===== config.mk =====
export PLATFORM = ihp-sg13g2
export DESIGN_NAME = ptp_int_ctl_n
export DESIGN_NICKNAME = d
export VERILOG_FILES = /design/src/rtl/ptp_int_ctl_n_pkg.sv /design/src/rtl/ptp_int_ctl_n_sync.sv /design/src/rtl/ptp_int_ctl_n.sv
export SDC_FILE = /design/constraint.sdc
export NUM_CORES = 1
export LEC_CHECK = 0
export BUFFER_PORTS_ARGS = -buffer_cell sg13g2_buf_2
export CORE_UTILIZATION = 32
export DETAILED_ROUTE_END_ITERATION = 8
export SETUP_SLACK_MARGIN = 0.15
export SLEW_MARGIN = 20
export SYNTH_ARGS = -nofsm -noshare
export SYNTH_HDL_FRONTEND = slang
export SYNTH_HIERARCHICAL = 1
export SYNTH_SLANG_ARGS = --single-unit

===== constraint.sdc =====
create_clock -name bus2ip_clk -period 2.35 [get_ports bus2ip_clk]
set_clock_uncertainty 0.15 [all_clocks]
set_input_delay 0.235 -clock bus2ip_clk [delete_from_list [all_inputs] [get_ports bus2ip_clk]]
set_output_delay 0.235 -clock bus2ip_clk [all_outputs]
set_load 0.05 [all_outputs]

===== src/rtl/ptp_int_ctl_n_pkg.sv =====
// ptp_int_ctl_n_pkg
// Shared definitions for the N-source PTP interrupt controller:
//   - register byte offsets relative to the controller base address
//   - interrupt FSM state encoding
//   - a small address-match helper used by the register decode
`timescale 1ns/1ps

package ptp_int_ctl_n_pkg;

    localparam logic [31:0] INT_STATUS_OFS = 32'h00;
    localparam logic [31:0] INT_ENABLE_OFS = 32'h04;
    localparam logic [31:0] INT_MODE_OFS   = 32'h08;
    localparam logic [31:0] INT_PEND_OFS   = 32'h0C;
    localparam logic [31:0] INT_HOLD_OFS   = 32'h10;
    localparam logic [31:0] INT_SET_OFS    = 32'h14;

    typedef enum logic [1:0] {
        ST_IDLE   = 2'd0,
        ST_ASSERT = 2'd1,
        ST_HOLD   = 2'd2
    } int_state_t;

    // Full 32-bit equality match; no aliasing of the register window.
    function automatic logic addrHit(input logic [31:0] addr,
                                     input logic [31:0] base,
                                     input logic [31:0] ofs);
        return addr == (base + ofs);
    endfunction

endpackage


===== src/rtl/ptp_int_ctl_n_sync.sv =====
// ptp_int_sync
// Brings NUM_INT interrupt sources onto the bus clock and produces a
// rising-edge vector.
//   i_clk    : bus clock
//   i_rst_n  : synchronous active-low reset
//   i_src    : raw interrupt sources
//   o_sync   : synchronised sources (s)
//   o_rise   : s & ~prev, one cycle per rising edge of s
`timescale 1ns/1ps

module ptp_int_sync #(
    parameter int NUM_INT     = 3,
    parameter int SYNC_STAGES = 2
) (
    input  logic               i_clk,
    input  logic               i_rst_n,
    input  logic [NUM_INT-1:0] i_src,
    output logic [NUM_INT-1:0] o_sync,
    output logic [NUM_INT-1:0] o_rise
);

    logic [NUM_INT-1:0] w_sync;
    logic [NUM_INT-1:0] r_prev;

    generate
        if (SYNC_STAGES == 0) begin : g_nosync
            assign w_sync = i_src;
        end else begin : g_sync
            logic [NUM_INT-1:0] r_stage [SYNC_STAGES];

            // Plain shift chain; the last stage is the synchronised view.
            always_ff @(posedge i_clk) begin
                if (!i_rst_n) begin
                    for (int i = 0; i < SYNC_STAGES; i++) begin
                        r_stage[i] <= '0;
                    end
                end else begin
                    r_stage[0] <= i_src;
                    for (int i = 1; i < SYNC_STAGES; i++) begin
                        r_stage[i] <= r_stage[i-1];
                    end
                end
            end

            assign w_sync = r_stage[SYNC_STAGES-1];
        end
    endgenerate

    // prev tracks s every cycle independent of MODE, so switching a bit
    // from level to edge never fabricates an edge. Resetting to 0 means a
    // source already high at reset release yields one edge event.
    always_ff @(posedge i_clk) begin
        if (!i_rst_n) begin
            r_prev <= '0;
        end else begin
            r_prev <= w_sync;
        end
    end

    assign o_sync = w_sync;
    assign o_rise = w_sync & ~r_prev;

endmodule


===== src/rtl/ptp_int_ctl_n.sv =====
// ptp_int_ctl_n
// Parametrised N-source PTP interrupt controller on the bus2ip bus.
// Sources are synchronised, detected per bit as edge or level, latched
// into sticky W1C STATUS, masked by ENABLE and combined into int_ptp_o
// with an optional holdoff (coalescing) period after each service.
//   bus2ip_clk/bus2ip_rst_n : clock, synchronous active-low reset
//   bus2ip_addr_i/data_i    : byte address and write data
//   bus2ip_rd_ce_i/wr_ce_i  : one-cycle read/write strobes
//   ip2bus_data_o           : registered read data, 0 when not addressed
//   int_src_i               : raw interrupt sources
//   int_ptp_o               : combined registered interrupt
`timescale 1ns/1ps

module ptp_int_ctl_n
    import ptp_int_ctl_n_pkg::*;
#(
    parameter logic [31:0] INT_BASE_ADDR = 32'h300,
    parameter int          NUM_INT       = 3,
    parameter int          SYNC_STAGES   = 2,
    parameter int          HOLD_W        = 16,
    parameter logic [31:0] MODE_RST      = 32'h0
) (
    input  logic               bus2ip_clk,
    input  logic               bus2ip_rst_n,
    input  logic [31:0]        bus2ip_addr_i,
    input  logic [31:0]        bus2ip_data_i,
    input  logic               bus2ip_rd_ce_i,
    input  logic               bus2ip_wr_ce_i,
    output logic [31:0]        ip2bus_data_o,
    input  logic [NUM_INT-1:0] int_src_i,
    output logic               int_ptp_o
);

    logic [NUM_INT-1:0] r_status;
    logic [NUM_INT-1:0] r_enable;
    logic [NUM_INT-1:0] r_mode;
    logic [HOLD_W-1:0]  r_holdoff;
    logic [HOLD_W-1:0]  r_cnt;
    int_state_t         r_state;
    logic               r_int;
    logic [31:0]        r_rdata;

    logic [NUM_INT-1:0] w_sync;
    logic [NUM_INT-1:0] w_rise;
    logic [NUM_INT-1:0] w_event;
    logic [NUM_INT-1:0] w_pending;
    logic [NUM_INT-1:0] w_w1c;
    logic [NUM_INT-1:0] w_set;
    logic               w_hit_status;
    logic               w_hit_enable;
    logic               w_hit_mode;
    logic               w_hit_pend;
    logic               w_hit_hold;
    logic               w_hit_set;
    logic [31:0]        w_rd_val;
    logic               w_unused_data;

    ptp_int_sync #(
        .NUM_INT     (NUM_INT),
        .SYNC_STAGES (SYNC_STAGES)
    ) u_sync (
        .i_clk   (bus2ip_clk),
        .i_rst_n (bus2ip_rst_n),
        .i_src   (int_src_i),
        .o_sync  (w_sync),
        .o_rise  (w_rise)
    );

    assign w_hit_status = addrHit(bus2ip_addr_i, INT_BASE_ADDR, INT_STATUS_OFS);
    assign w_hit_enable = addrHit(bus2ip_addr_i, INT_BASE_ADDR, INT_ENABLE_OFS);
    assign w_hit_mode   = addrHit(bus2ip_addr_i, INT_BASE_ADDR, INT_MODE_OFS);
    assign w_hit_pend   = addrHit(bus2ip_addr_i, INT_BASE_ADDR, INT_PEND_OFS);
    assign w_hit_hold   = addrHit(bus2ip_addr_i, INT_BASE_ADDR, INT_HOLD_OFS);
    assign w_hit_set    = addrHit(bus2ip_addr_i, INT_BASE_ADDR, INT_SET_OFS);

    assign w_w1c = (bus2ip_wr_ce_i && w_hit_status) ? bus2ip_data_i[NUM_INT-1:0] : '0;
    assign w_set = (bus2ip_wr_ce_i && w_hit_set)    ? bus2ip_data_i[NUM_INT-1:0] : '0;

    // Data bits above NUM_INT/HOLD_W are intentionally ignored.
    assign w_unused_data = ^bus2ip_data_i;

    assign w_event   = (r_mode & w_rise) | (~r_mode & w_sync);
    assign w_pending = r_status & r_enable;

    // Clear is applied first, so a concurrent event or software set wins;
    // a level source that is still high therefore re-sets its bit.
    always_ff @(posedge bus2ip_clk) begin
        if (!bus2ip_rst_n) begin
            r_status <= '0;
        end else begin
            r_status <= (r_status & ~w_w1c) | w_event | w_set;
        end
    end

    // Software-writable configuration registers.
    always_ff @(posedge bus2ip_clk) begin
        if (!bus2ip_rst_n) begin
            r_enable  <= '0;
            r_mode    <= MODE_RST[NUM_INT-1:0];
            r_holdoff <= '0;
        end else if (bus2ip_wr_ce_i) begin
            if (w_hit_enable) begin
                r_enable <= bus2ip_data_i[NUM_INT-1:0];
            end
            if (w_hit_mode) begin
                r_mode <= bus2ip_data_i[NUM_INT-1:0];
            end
            if (w_hit_hold) begin
                r_holdoff <= bus2ip_data_i[HOLD_W-1:0];
            end
        end
    end

    always_comb begin
        w_rd_val = '0;
        if (w_hit_status) begin
            w_rd_val = 32'(r_status);
        end else if (w_hit_enable) begin
            w_rd_val = 32'(r_enable);
        end else if (w_hit_mode) begin
            w_rd_val = 32'(r_mode);
        end else if (w_hit_pend) begin
            w_rd_val = 32'(w_pending);
        end else if (w_hit_hold) begin
            w_rd_val = 32'(r_holdoff);
        end
    end

    // Read data is zero whenever no read strobe is present so it can be
    // ORed with the other slaves' read data.
    always_ff @(posedge bus2ip_clk) begin
        if (!bus2ip_rst_n) begin
            r_rdata <= '0;
        end else begin
            r_rdata <= bus2ip_rd_ce_i ? w_rd_val : '0;
        end
    end

    // Interrupt FSM. After the pending set empties, the output stays low
    // for HOLDOFF cycles before new pending bits can re-raise it; the
    // count is captured on entry to HOLD so HOLDOFF writes during a hold
    // only affect the next one.
    always_ff @(posedge bus2ip_clk) begin
        if (!bus2ip_rst_n) begin
            r_state <= ST_IDLE;
            r_cnt   <= '0;
            r_int   <= 1'b0;
        end else begin
            case (r_state)
                ST_IDLE: begin
                    if (|w_pending) begin
                        r_state <= ST_ASSERT;
                        r_int   <= 1'b1;
                    end
                end
                ST_ASSERT: begin
                    if (w_pending == '0) begin
                        r_int <= 1'b0;
                        if (r_holdoff == '0) begin
                            r_state <= ST_IDLE;
                        end else begin
                            r_cnt   <= r_holdoff;
                            r_state <= ST_HOLD;
                        end
                    end
                end
                ST_HOLD: begin
                    r_cnt <= r_cnt - HOLD_W'(1);
                    if (r_cnt == HOLD_W'(1)) begin
                        r_state <= ST_IDLE;
                    end
                end
                default: begin
                    r_state <= ST_IDLE;
                    r_int   <= 1'b0;
                end
            endcase
        end
    end

    assign ip2bus_data_o = r_rdata;
    assign int_ptp_o     = r_int;

endmodule


==> results of run 1 <==
## kinds of logic after synthesis
group,after synthesis
buffers and inverters,46
AOI/OAI and AO/OA,69
muxes,13
and+or+nand+nor,175
other,3
DFF,69
## final timing paths
path,startpoint,end,slack [ns],cells after the start
worst max register to register,r_holdoff[3],r_cnt[13],0.82,6
worst max-delay path,bus2ip_addr_i[8],r_holdoff[9],0.79,7
worst min-delay path,bus2ip_rd_ce_i,ip2bus_data_o[1],0.01,3
worst min register to register,u_sync/g_sync.r_stage[0][2],u_sync/g_sync.r_stage[0][5],0.11,1
## stage by stage
| step | setup slack, ns | area [um2] |
|---|---|---|
| 2_1_floorplan | 0.934 | 6890 |
| 5_1_grt | 0.620 | 8480 |
| 4_1_cts | 0.755 | 8480 |
| 6_report | 0.789 | 8480 |
| 3_3_place_gp | 0.458 | 7410 |
| 3_5_place_dp | 0.459 | 7410 |
## registers in the layout, indices dropped and copies added (netlist names)
register	flops
r_cnt	16
r_enable	3
r_status	3
u_sync/g_sync.r_stage	6
ip2bus_data_o	16
u_sync/r_prev	3
int_ptp_o	1
r_state	2
r_holdoff	16
r_mode	3
## power groups by stage
stage / Sequential [mW] / Clock [mW] / Combinational, mW
after floorplan: 1.62 / 0 / 0.0668
after global placement: 1.62 / 0 / 0.102
after detailed placement: 1.62 / 0 / 0.103
after CTS: 1.60 / 1.48 / 0.120
after global routing: 1.60 / 1.53 / 0.135
final: 1.60 / 1.45 / 0.123
## cell type report
type,instances,area (um2)
inverters,12,65.3
repair buffers,106,1050
fillers,1129,10500
clock inverters,11,59.9
multi-input cells,257,2560
flip-flops and latches,69,3380
tie cells,85,617
clock buffers,17,749
## layer usage
layer	vias up	wire (um)
Metal5	-	0
Metal4	0	291
Metal3	59	5630
Metal2	1321	6600
Metal1	1609	-
## worst max-delay path, delay by kind of cell
kind,cells,cell delay (ns)
compound gates,1,0.07
buf+inv,2,0.28
simple gates,4,0.98
## placed cells by master, fill, tap and decap left out
| cell type | Yosys | layout |
|---|---|---|
| inv_1 | 12 | 23 |
| nand2_1 | 34 | 34 |
| a221oi_1 | 2 | 2 |
| nor2b_2 | 1 | 1 |
| nand2b_1 | 24 | 24 |
| buf_8 | 1 | 1 |
| tielo | 1 | 16 |
| or3_1 | 1 | 1 |
| tiehi | 2 | 69 |
| a21oi_1 | 41 | 41 |
| nor4_1 | 13 | 13 |
| and3_1 | 1 | 1 |
| buf_16 | 0 | 16 |
| a22oi_1 | 11 | 11 |
| and4_2 | 1 | 1 |
| nand3_1 | 9 | 9 |
| nand4_1 | 6 | 6 |
| buf_2 | 4 | 73 |
| and2_1 | 39 | 39 |
| nor4_2 | 5 | 5 |
| or2_1 | 2 | 2 |
| a21o_1 | 3 | 3 |
| nor3_1 | 8 | 8 |
| dfrbpq_1 | 69 | 69 |
| nor2_1 | 14 | 14 |
| nand3b_1 | 2 | 2 |
| and4_1 | 2 | 2 |
| o21ai_1 | 12 | 12 |
| mux2_1 | 13 | 13 |
| nor2b_1 | 9 | 9 |
| or4_1 | 4 | 4 |
| dlygate4sd3_1 | 0 | 16 |
| buf_1 | 29 | 17 |
## what timing repair did
action / 4_1_cts / 5_1_grt
hold endpoints to repair: 16 / 0
hold buffers: 16 / 0
setup buffers: 0 / 0
==> qor.txt, run 1 <==
Status -> complete, but fails checks
Failing checks -> fanout limit
CP cell instances -> buf_2 > nor2b_1 > nand4_1 > nor4_2 > buf_2 > nand2_1 > a21oi_1
Pwr/cell area -> 374 mW/mm2
Non-filler cells, final -> 557
Worst Path Required -> 2.36 ns
Largest net degree at the start of global routing -> 17
Largest family of logic cells by synthesized area -> simple AND/OR/NAND/NOR gates
Root Buffer -> buf_8
Max clock buf depth -> 2
Slew of the pin with the lowest slew margin -> 0.513 ns
Synth warn -> 4
Setup TNS Final -> 0 ns
Worst hold slack -> 0.0115 ns
CTS tree -> done
Initial antenna violation count -> 0
# H-tree levels -> 4
Number of max-fanout violations in the final report -> 1
WS Path Type -> in -> reg
Post-synthesis compound-gate area fraction -> 10.6%
Area Overhead vs Synth -> 34.6%
Max-slew violation count -> 0
Iteration-0 DRC Markers -> 211
Max VDD drop -> 3.50 mV
Detailed Route WL -> 12,500 um
Diode count -> 0
Die X -> 175 um
DR vias -> 2,989
Sw Share -> 15.5%
Critical Path AT -> 1.57 ns
Power Internal -> 2.68 mW
Cell mode on critical path -> buf_2
Rows -> 36
Die H -> 175 um
Leakage -> 710 nW
RSZ-0062 raised after global routing -> no
Critical Path Start Type -> input port
Share of cells above drive strength 1 -> 17.4%
Clock power share -> 45.6%
Clk sinks -> 69
CP endpoint kind -> flop
Ys flop type -> dfrbpq_1
Post-layout minimum cycle time -> 1.56 ns
Post-Synthesis Cell Area -> 0.00630 mm2
Syn Area/Cell -> 16.8 um2
GPL Wtd Cong -> 0.597
Core area -> 0.0190 mm2
Combinational power share -> 3.9%
N_taps -> 0
IO buf count -> 71
Slew margin rel. -> 79.6%
Util after Layout -> 44.6%
Die area -> 0.0307 mm2
Synth area leader -> dfrbpq_1
Post-synth top area share -> 53.7%
Placed cell count -> 513
CTS buffer count -> 17
P_sw -> 492 uW
Max stage delay on crit path -> 0.48 ns
Mux contribution to synthesized area -> 3.75%
Initial DRT Pass Iterations -> 4
Gr busiest metal -> Metal2
Total GRT Usage -> 5.81%
Most instantiated library cell after synthesis -> dfrbpq_1
Top-level I/O count -> 104
DP HPWL -> 9720 um
Metal3 Use GR -> 9.11%
Synth area leaders -> dfrbpq_1 (54%), a21oi_1 (5.9%), and2_1 (5.6%)
Skew-Pair Late Insertion Delay -> 0.29 ns
Fmax -> 0.641 GHz
Max-Cap Viols -> 0
Synthesized flop and latch total -> 69
Final nets -> 619
Grt ovf -> 0
CP max-delay cell -> nor4_2
Metal2 Usage GRT -> 14.8%
CP Max Fanout -> 8
Power share of the sequential group -> 50.5%
Sequential share of the synthesized area -> 53.7%
Clock-pin slew on the worst setup and hold paths -> 0.03 ns
DR DRC count -> 0
PnR Total Power -> 3.17 mW
Unique masters post-synth -> 31
Final period utilization -> 66.4%
Synthesized instance count -> 375
Post-DRT Antenna Nets -> 0
Wire length of the first global-routing pass -> 20,200 um
Simple-gate portion of the synthesized area -> 26.3%
Post-CTS resize count -> 0
Hold Crit Class -> in -> reg
WL/cell -> 22.5 um
Setup Viol. Count Final -> 0
Commonest cells in the synthesized netlist -> dfrbpq_1 (69), a21oi_1 (41), and2_1 (39), nand2_1 (34), buf_1 (29)
Vias in the first global route -> 3,125
Metal4 Usage GRT -> 0%
Xor and xnor area share after synthesis -> 0%
Hold Violations, Final -> 0
Starting Density -> 33.1%
Via density -> 5.37
Note: power is estimated with default switching activity, not from simulation.
==> run 2, diff against run 1 <==
==> constraint.sdc (replaced) <==
create_clock -name bus2ip_clk -period 1.5 [get_ports bus2ip_clk]
set_clock_uncertainty 0.15 [all_clocks]
set_input_delay 0.15 -clock bus2ip_clk [delete_from_list [all_inputs] [get_ports bus2ip_clk]]
set_output_delay 0.15 -clock bus2ip_clk [all_outputs]
set_load 0.05 [all_outputs]
==> run 2 against run 1 <==
Effect of this change: the flow still finishes with violations (fanout limit); first-iteration DRC count shrank 40%; hold slack better by 0.048 ns; global-route usage rose by 0.13 points; non-clock buffer count rose by 42; critical path type is now reg -> reg; critical endpoint is now r_cnt[10]; largest power group unchanged.
==> qor.txt, run 2 (synthesis results as in run 1) <==
Status -> complete, but fails checks
Failing checks -> fanout limit
PnR Total Power -> 5.00 mW (+58%)
Largest net degree at the start of global routing -> 17 (unchanged)
Starting Density -> 33.1% (unchanged)
DP HPWL -> 10,000 um (+3.2%)
Vias in the first global route -> 3,135 (+0.32%)
RSZ-0062 raised after global routing -> yes
Leakage -> 681 nW (-4.0%)
Clk sinks -> 69 (unchanged)
DR DRC count -> 0 (unchanged)
Die H -> 175 um (unchanged)
WS Path Type -> reg -> reg
Highest-count cells in the layout ignoring fill and taps -> buf_2 (79), tiehi (69), dfrbpq_1 (66)
IO buf count -> 71 (unchanged)
Hold Violations, Final -> 0 (unchanged)
Max VDD drop -> 12.8 mV (+270%)
DP Worst Slack -> -0.0904 ns (-0.549 ns)
Worst hold slack -> 0.0594 ns (+0.0479 ns)
Placed cell area -> 0.00767 mm2 (+3.6%)
Metal4 routed WL -> 324 um (+11%)
Critical Path Start Type -> flop
Max clock buf depth -> 2 (unchanged)
Sw Share -> 15.8% (+0.28 points)
Via density -> 5.21 (-2.9%)
Diode count -> 0 (unchanged)
DR vias -> 3,122 (+4.4%)
Non-filler cells, final -> 599 (+7.5%)
Placed cell count -> 538 (+4.9%)
Number of max-fanout violations in the final report -> 1 (unchanged)
CTS buffer count -> 17 (unchanged)
Power Internal -> 4.21 mW (+57%)
Final period utilization -> 92.9%
P_sw -> 788 uW (+60%)
Die X -> 175 um (unchanged)
Root Buffer -> buf_8
Sequential cell area -> 0.00339 mm2 (+0.16%)
Hold Crit Class -> in -> reg
# H-tree levels -> 4 (unchanged)
Post-layout minimum cycle time -> 1.39 ns
N_taps -> 0 (unchanged)
Iteration-0 DRC Markers -> 127 (-40%)
Util after Layout -> 47.4% (+2.8 points)
WL/cell -> 22.4 um (-0.46%)
Area taken by multi-input logic gates -> 0.00264 mm2 (+3.0%)
DR top layer -> Metal4
Rows -> 36 (unchanged)
Final Cell Area -> 0.00901 mm2 (+6.3%)
Max-slew violation count -> 0 (unchanged)
Core area -> 0.0190 mm2 (unchanged)
CP endpoint kind -> flop
Commonest non-fill, non-tap cell in the layout -> buf_2
Post-DRT Antenna Nets -> 0 (unchanged)
Grt ovf -> 0 (unchanged)
CP Max Fanout -> 5 (-3)
Setup Viol. Count Final -> 0 (unchanged)
Clock power share -> 45.7% (about the same)
Total GRT Usage -> 5.94% (+0.13 points)
Share of cells above drive strength 1 -> 20.5% (+3.1 points)
GPL Wtd Cong -> 0.598 (+0.20%)
Slew of the pin with the lowest slew margin -> 0.293 ns (-0.219 ns)
Clock-pin slew on the worst setup and hold paths -> 0.03 ns (about the same)
Fillcell total -> 1,124 (-0.44%)
Detailed Route WL -> 13,400 um (+7.0%)
Worst Path Required -> 1.53 ns (-0.83 ns)
CTS tree -> done
Slew margin rel. -> 88.3% (+8.8 points)
Die area -> 0.0307 mm2 (unchanged)
Max-Cap Viols -> 0 (unchanged)
Setup TNS Final -> 0 ns (unchanged)
Initial antenna violation count -> 0 (unchanged)
Critical Path AT -> 1.42 ns (-0.15 ns)
Pwr/cell area -> 555 mW/mm2 (+48%)
Initial DRT Pass Iterations -> 5 (+1)
Metal3 WL -> 5790 um (+2.9%)
Metal2 wire length -> 7280 um (+10%)
Final WS setup -> 0.106 ns (-0.683 ns)
Top-level I/O count -> 104 (unchanged)
Wire length of the first global-routing pass -> 20,500 um (+1.8%)
Fmax -> 0.717 GHz
Combinational power share -> 4.1% (+0.2 points)
Skew-Pair Late Insertion Delay -> 0.30 ns (about the same)
Final nets -> 661 (+6.8%)
Power share of the sequential group -> 50.2% (-0.3 points)
Area Overhead vs Synth -> 43.1%
[run 2: cell types whose count changed in the layout (fill, tap and decap cells not counted), sizes merged]
| cell | previous run | this run |
|---|---|---|
| buf | 107 | 144 |
| dlygate4sd3 | 16 | 21 |
[run 2: per-layer routing]
layer   up-vias  track usage, %
Metal4        0               0
Metal1     1697               -
Metal5        -               0
Metal2     1363            15.2
Metal3       62            9.21
[run 2: final cells by class]
class | count | area share [%]
clock inverters | 11 | 0.665
multi-input cells | 257 | 29.3
clock buffers | 17 | 8.32
tie cells | 85 | 6.85
repair buffers | 148 | 16.6
inverters | 12 | 0.725
flip-flops and latches | 69 | 37.6
[run 2: worst max-delay path, cell delays in order (launching register included)]
cell      delay [ns]
dfrbpq_2        0.20
nor4_2          0.19
nand4_1         0.23
and2_2          0.16
buf_2           0.09
buf_2           0.10
a21oi_1         0.09
a21oi_1         0.07
[run 2: path summary, 6_finish.rpt]
| path | startpoint | end | slack [ns] | cells past startpoint |
|---|---|---|---|---|
| setup / recovery | r_holdoff[12] | r_cnt[10] | 0.11 | 7 |
| hold / removal | bus2ip_addr_i[1] | ip2bus_data_o[2] | 0.06 | 4 |
| setup reg to reg | r_holdoff[12] | r_cnt[10] | 0.11 | 7 |
| hold reg to reg | u_sync/g_sync.r_stage[0][1] | u_sync/g_sync.r_stage[0][4] | 0.11 | 1 |
[run 2: power by group through the flow]
stage / Combinational, mW / Sequential [mW] / Clock, mW
after floorplan: 0.105 / 2.53 / 0
after global placement: 0.161 / 2.53 / 0
after global routing: 0.222 / 2.51 / 2.40
after detailed placement: 0.165 / 2.53 / 0
final: 0.205 / 2.51 / 2.28
after CTS: 0.198 / 2.51 / 2.32
[run 2: repair_timing]
action | CTS | global route
pin swaps | 1 | 17
resized for setup | 4 | 15
hold endpoints to repair | 30 | 0
hold buffers | 21 | 0
setup buffers | 0 | 12
endpoints found under the setup margin | 15 | 23
==> run 3, diff against run 2 <==
--- a/config.mk
+++ b/config.mk
@@ -8,8 +8,8 @@
 export BUFFER_PORTS_ARGS = -buffer_cell sg13g2_buf_2
 export CORE_UTILIZATION = 32
 export DETAILED_ROUTE_END_ITERATION = 8
+export REMOVE_ABC_BUFFERS = 1
 export SETUP_SLACK_MARGIN = 0.15
-export SLEW_MARGIN = 20
 export SYNTH_ARGS = -nofsm -noshare
 export SYNTH_HDL_FRONTEND = slang
 export SYNTH_HIERARCHICAL = 1
==> run 3 against run 2 <==
Effect of this change: the flow still finishes with violations (fanout limit); register-to-register slack hardly changed; count of clock-buffer cells in the layout stayed put; global-route usage hardly changed; sequential power hardly changed; combinational power hardly changed; power is 0.28% lower; routed wire length is 2.7% lower; final area is 0.18% lower; clock power hardly changed; non-clock buffer count is 4 lower; core utilization is 0.086 points lower; sequential cell count stayed put; critical endpoint is now r_cnt[6]; highest routed layer is now Metal5.
==> qor.txt, run 3 (synthesis results as in run 1) <==
Status -> complete, but fails checks
Failing checks -> fanout limit
Metal2 wire length -> 7150 um (-1.7%)
Reg2Reg Setup Slack -> 0.12 ns (about the same)
Leakage -> 681 nW (about the same)
CP endpoint kind -> flop
Die H -> 175 um (unchanged)
Iteration-0 DRC Markers -> 140 (+10%)
Final nets -> 657 (-0.61%)
Worst Setup SP -> r_holdoff[4]
CP Max Fanout -> 8 (+3)
DP HPWL -> 10,100 um (+0.73%)
Critical Path Start Type -> flop
DP Worst Slack -> -0.0574 ns (+0.0331 ns)
CP bufs+invs -> 2 (unchanged)
Critical Path AT -> 1.40 ns (-0.02 ns)
Worst R2R Start -> r_holdoff[4]
Slew margin rel. -> 87.3% (-1.0 points)
CP max-delay cell -> dfrbpq_2
Hold path start -> bus2ip_addr_i[1]
Post-layout minimum cycle time -> 1.38 ns (-0.0103 ns)
GPL Wtd Cong -> 0.595 (-0.40%)
N_taps -> 0 (unchanged)
Die X -> 175 um (unchanged)
Max clock buf depth -> 2 (unchanged)
Clock-pin slew on the worst setup and hold paths -> 0.03 ns (about the same)
Die area -> 0.0307 mm2 (unchanged)
Detailed Route WL -> 13,000 um (-2.7%)
CP cell instances -> nor4_2 > buf_2 > nand4_1 > and2_2 > buf_2 > a22oi_1 > a21oi_1
Metal3 WL -> 5520 um (-4.7%)
Total GRT Usage -> 5.93% (-0.0096 points)
Slew of the pin with the lowest slew margin -> 0.319 ns (+0.0255 ns)
CTS tree -> done
WS Path Type -> reg -> reg
Top-level I/O count -> 104 (unchanged)
Share of cells above drive strength 1 -> 19.8% (-0.70 points)
Via density -> 5.16 (-0.91%)
Number of max-fanout violations in the final report -> 1 (unchanged)
Setup Viol. Count Final -> 0 (unchanged)
Initial DRT Pass Iterations -> 4 (-1)
Vias in the first global route -> 3,300 (+5.3%)
RSZ-0062 raised after global routing -> yes
Max-slew violation count -> 0 (unchanged)
Setup TNS Final -> 0 ns (unchanged)
Crit path max-delay family -> simple AND/OR/NAND/NOR gates
Root Buffer -> buf_8
Initial antenna violation count -> 0 (unchanged)
Wire length of the first global-routing pass -> 20,900 um (+1.7%)
Diode count -> 0 (unchanged)
Core area -> 0.0190 mm2 (unchanged)
Hold path endpoint -> ip2bus_data_o[1]
DR DRC count -> 0 (unchanged)
WL/cell -> 21.9 um (-2.0%)
Final Cell Area -> 0.00899 mm2 (-0.18%)
Metal4 routed WL -> 312 um (-3.7%)
Worst Path Required -> 1.52 ns (about the same)
Fmax -> 0.723 GHz (+0.74%)
Starting Density -> 33.1% (unchanged)
Placed cell area -> 0.00771 mm2 (+0.47%)
Hold path depth -> 4 (unchanged)
Area Overhead vs Synth -> 42.8%
Commonest non-fill, non-tap cell in the layout -> buf_2
CTS buffer count -> 17 (unchanged)
Post-DRT Antenna Nets -> 0 (unchanged)
Clk sinks -> 69 (unchanged)
Hold Crit Class -> in -> reg
Grt ovf -> 0 (unchanged)
IO buf count -> 71 (unchanged)
Pwr/cell area -> 554 mW/mm2 (-0.10%)
Cell mode on critical path -> buf_2
Final period utilization -> 92.2% (-0.69 points)
Largest net degree at the start of global routing -> 17 (unchanged)
Highest-count cells in the layout ignoring fill and taps -> buf_2 (77), tiehi (69), dfrbpq_1 (67)
Hold Violations, Final -> 0 (unchanged)
# H-tree levels -> 4 (unchanged)
PnR Total Power -> 4.99 mW (-0.28%)
Max VDD drop -> 5.54 mV (-57%)
Crit Reg-Reg Endpoint -> r_cnt[6]
Rows -> 36 (unchanged)
Max-Cap Viols -> 0 (unchanged)
Skew-Pair Late Insertion Delay -> 0.29 ns (about the same)
R2R depth -> 7 (unchanged)
Final WS setup -> 0.116 ns (+0.0103 ns)
DR top layer -> Metal5
Max stage delay on crit path -> 0.18 ns (-0.05 ns)
DR vias -> 3,073 (-1.6%)
## run 3: cell count changes in the layout (fill, tap and decap cells not counted), sizes merged
cell	delta
buf	-6
dlygate4sd3	+2
## run 3: tightest hold or removal path, stage by stage
cell and delay, ns:
buf_2 0.07, nor4_1 0.07, a22oi_1 0.07, a21oi_1 0.07
## run 3: layout make-up
| cell class | instances | area, um2 |
|---|---|---|
| multi-input cells | 257 | 2620 |
| inverters | 12 | 65.3 |
| clock inverters | 11 | 59.9 |
| tie cells | 85 | 617 |
| repair buffers | 144 | 1500 |
| flip-flops and latches | 69 | 3380 |
| clock buffers | 17 | 749 |
| fillers | 1138 | 10000 |
## run 3: what timing repair did
action / CTS / global route
hold buffers: 23 / 0
gates resized for setup: 5 / 11
pin swaps: 2 / 10
endpoints found under the setup margin: 17 / 19
setup buffers: 2 / 0
endpoints found under the hold margin: 26 / 0
## run 3: power by group
group / total, mW / switching, mW / internal (mW)
Sequential: 2.51 / 0.00457 / 2.51
Clock: 2.27 / 0.654 / 1.61
Combinational: 0.207 / 0.115 / 0.0914
## run 3: metrics by stage
stage          hold WS [ns]  utilization [%]  std cells
6_report             0.0401             47.3        595
5_1_grt              0.0836             47.3        595
4_1_cts              0.0466             47.0        595
3_5_place_dp          0.104             40.5        542
3_3_place_gp          0.102             40.5        542
2_1_floorplan        0.0865                -        423
## run 3: worst max path at each step
stage                    endpoint  cells past startpoint
global placement     r_holdoff[9]                      9
global route             r_cnt[8]                      7
detailed placement  r_holdoff[10]                      9
finish                   r_cnt[6]                      7
floorplan            r_holdoff[0]                      5
CTS                     r_cnt[13]                      6
## run 3: metal layers
layer   global-route usage [%]  up-vias
Metal5                       0        -
Metal4                       0        3
Metal3                    8.96       57
Metal2                    15.5     1328
Metal1                       -     1685
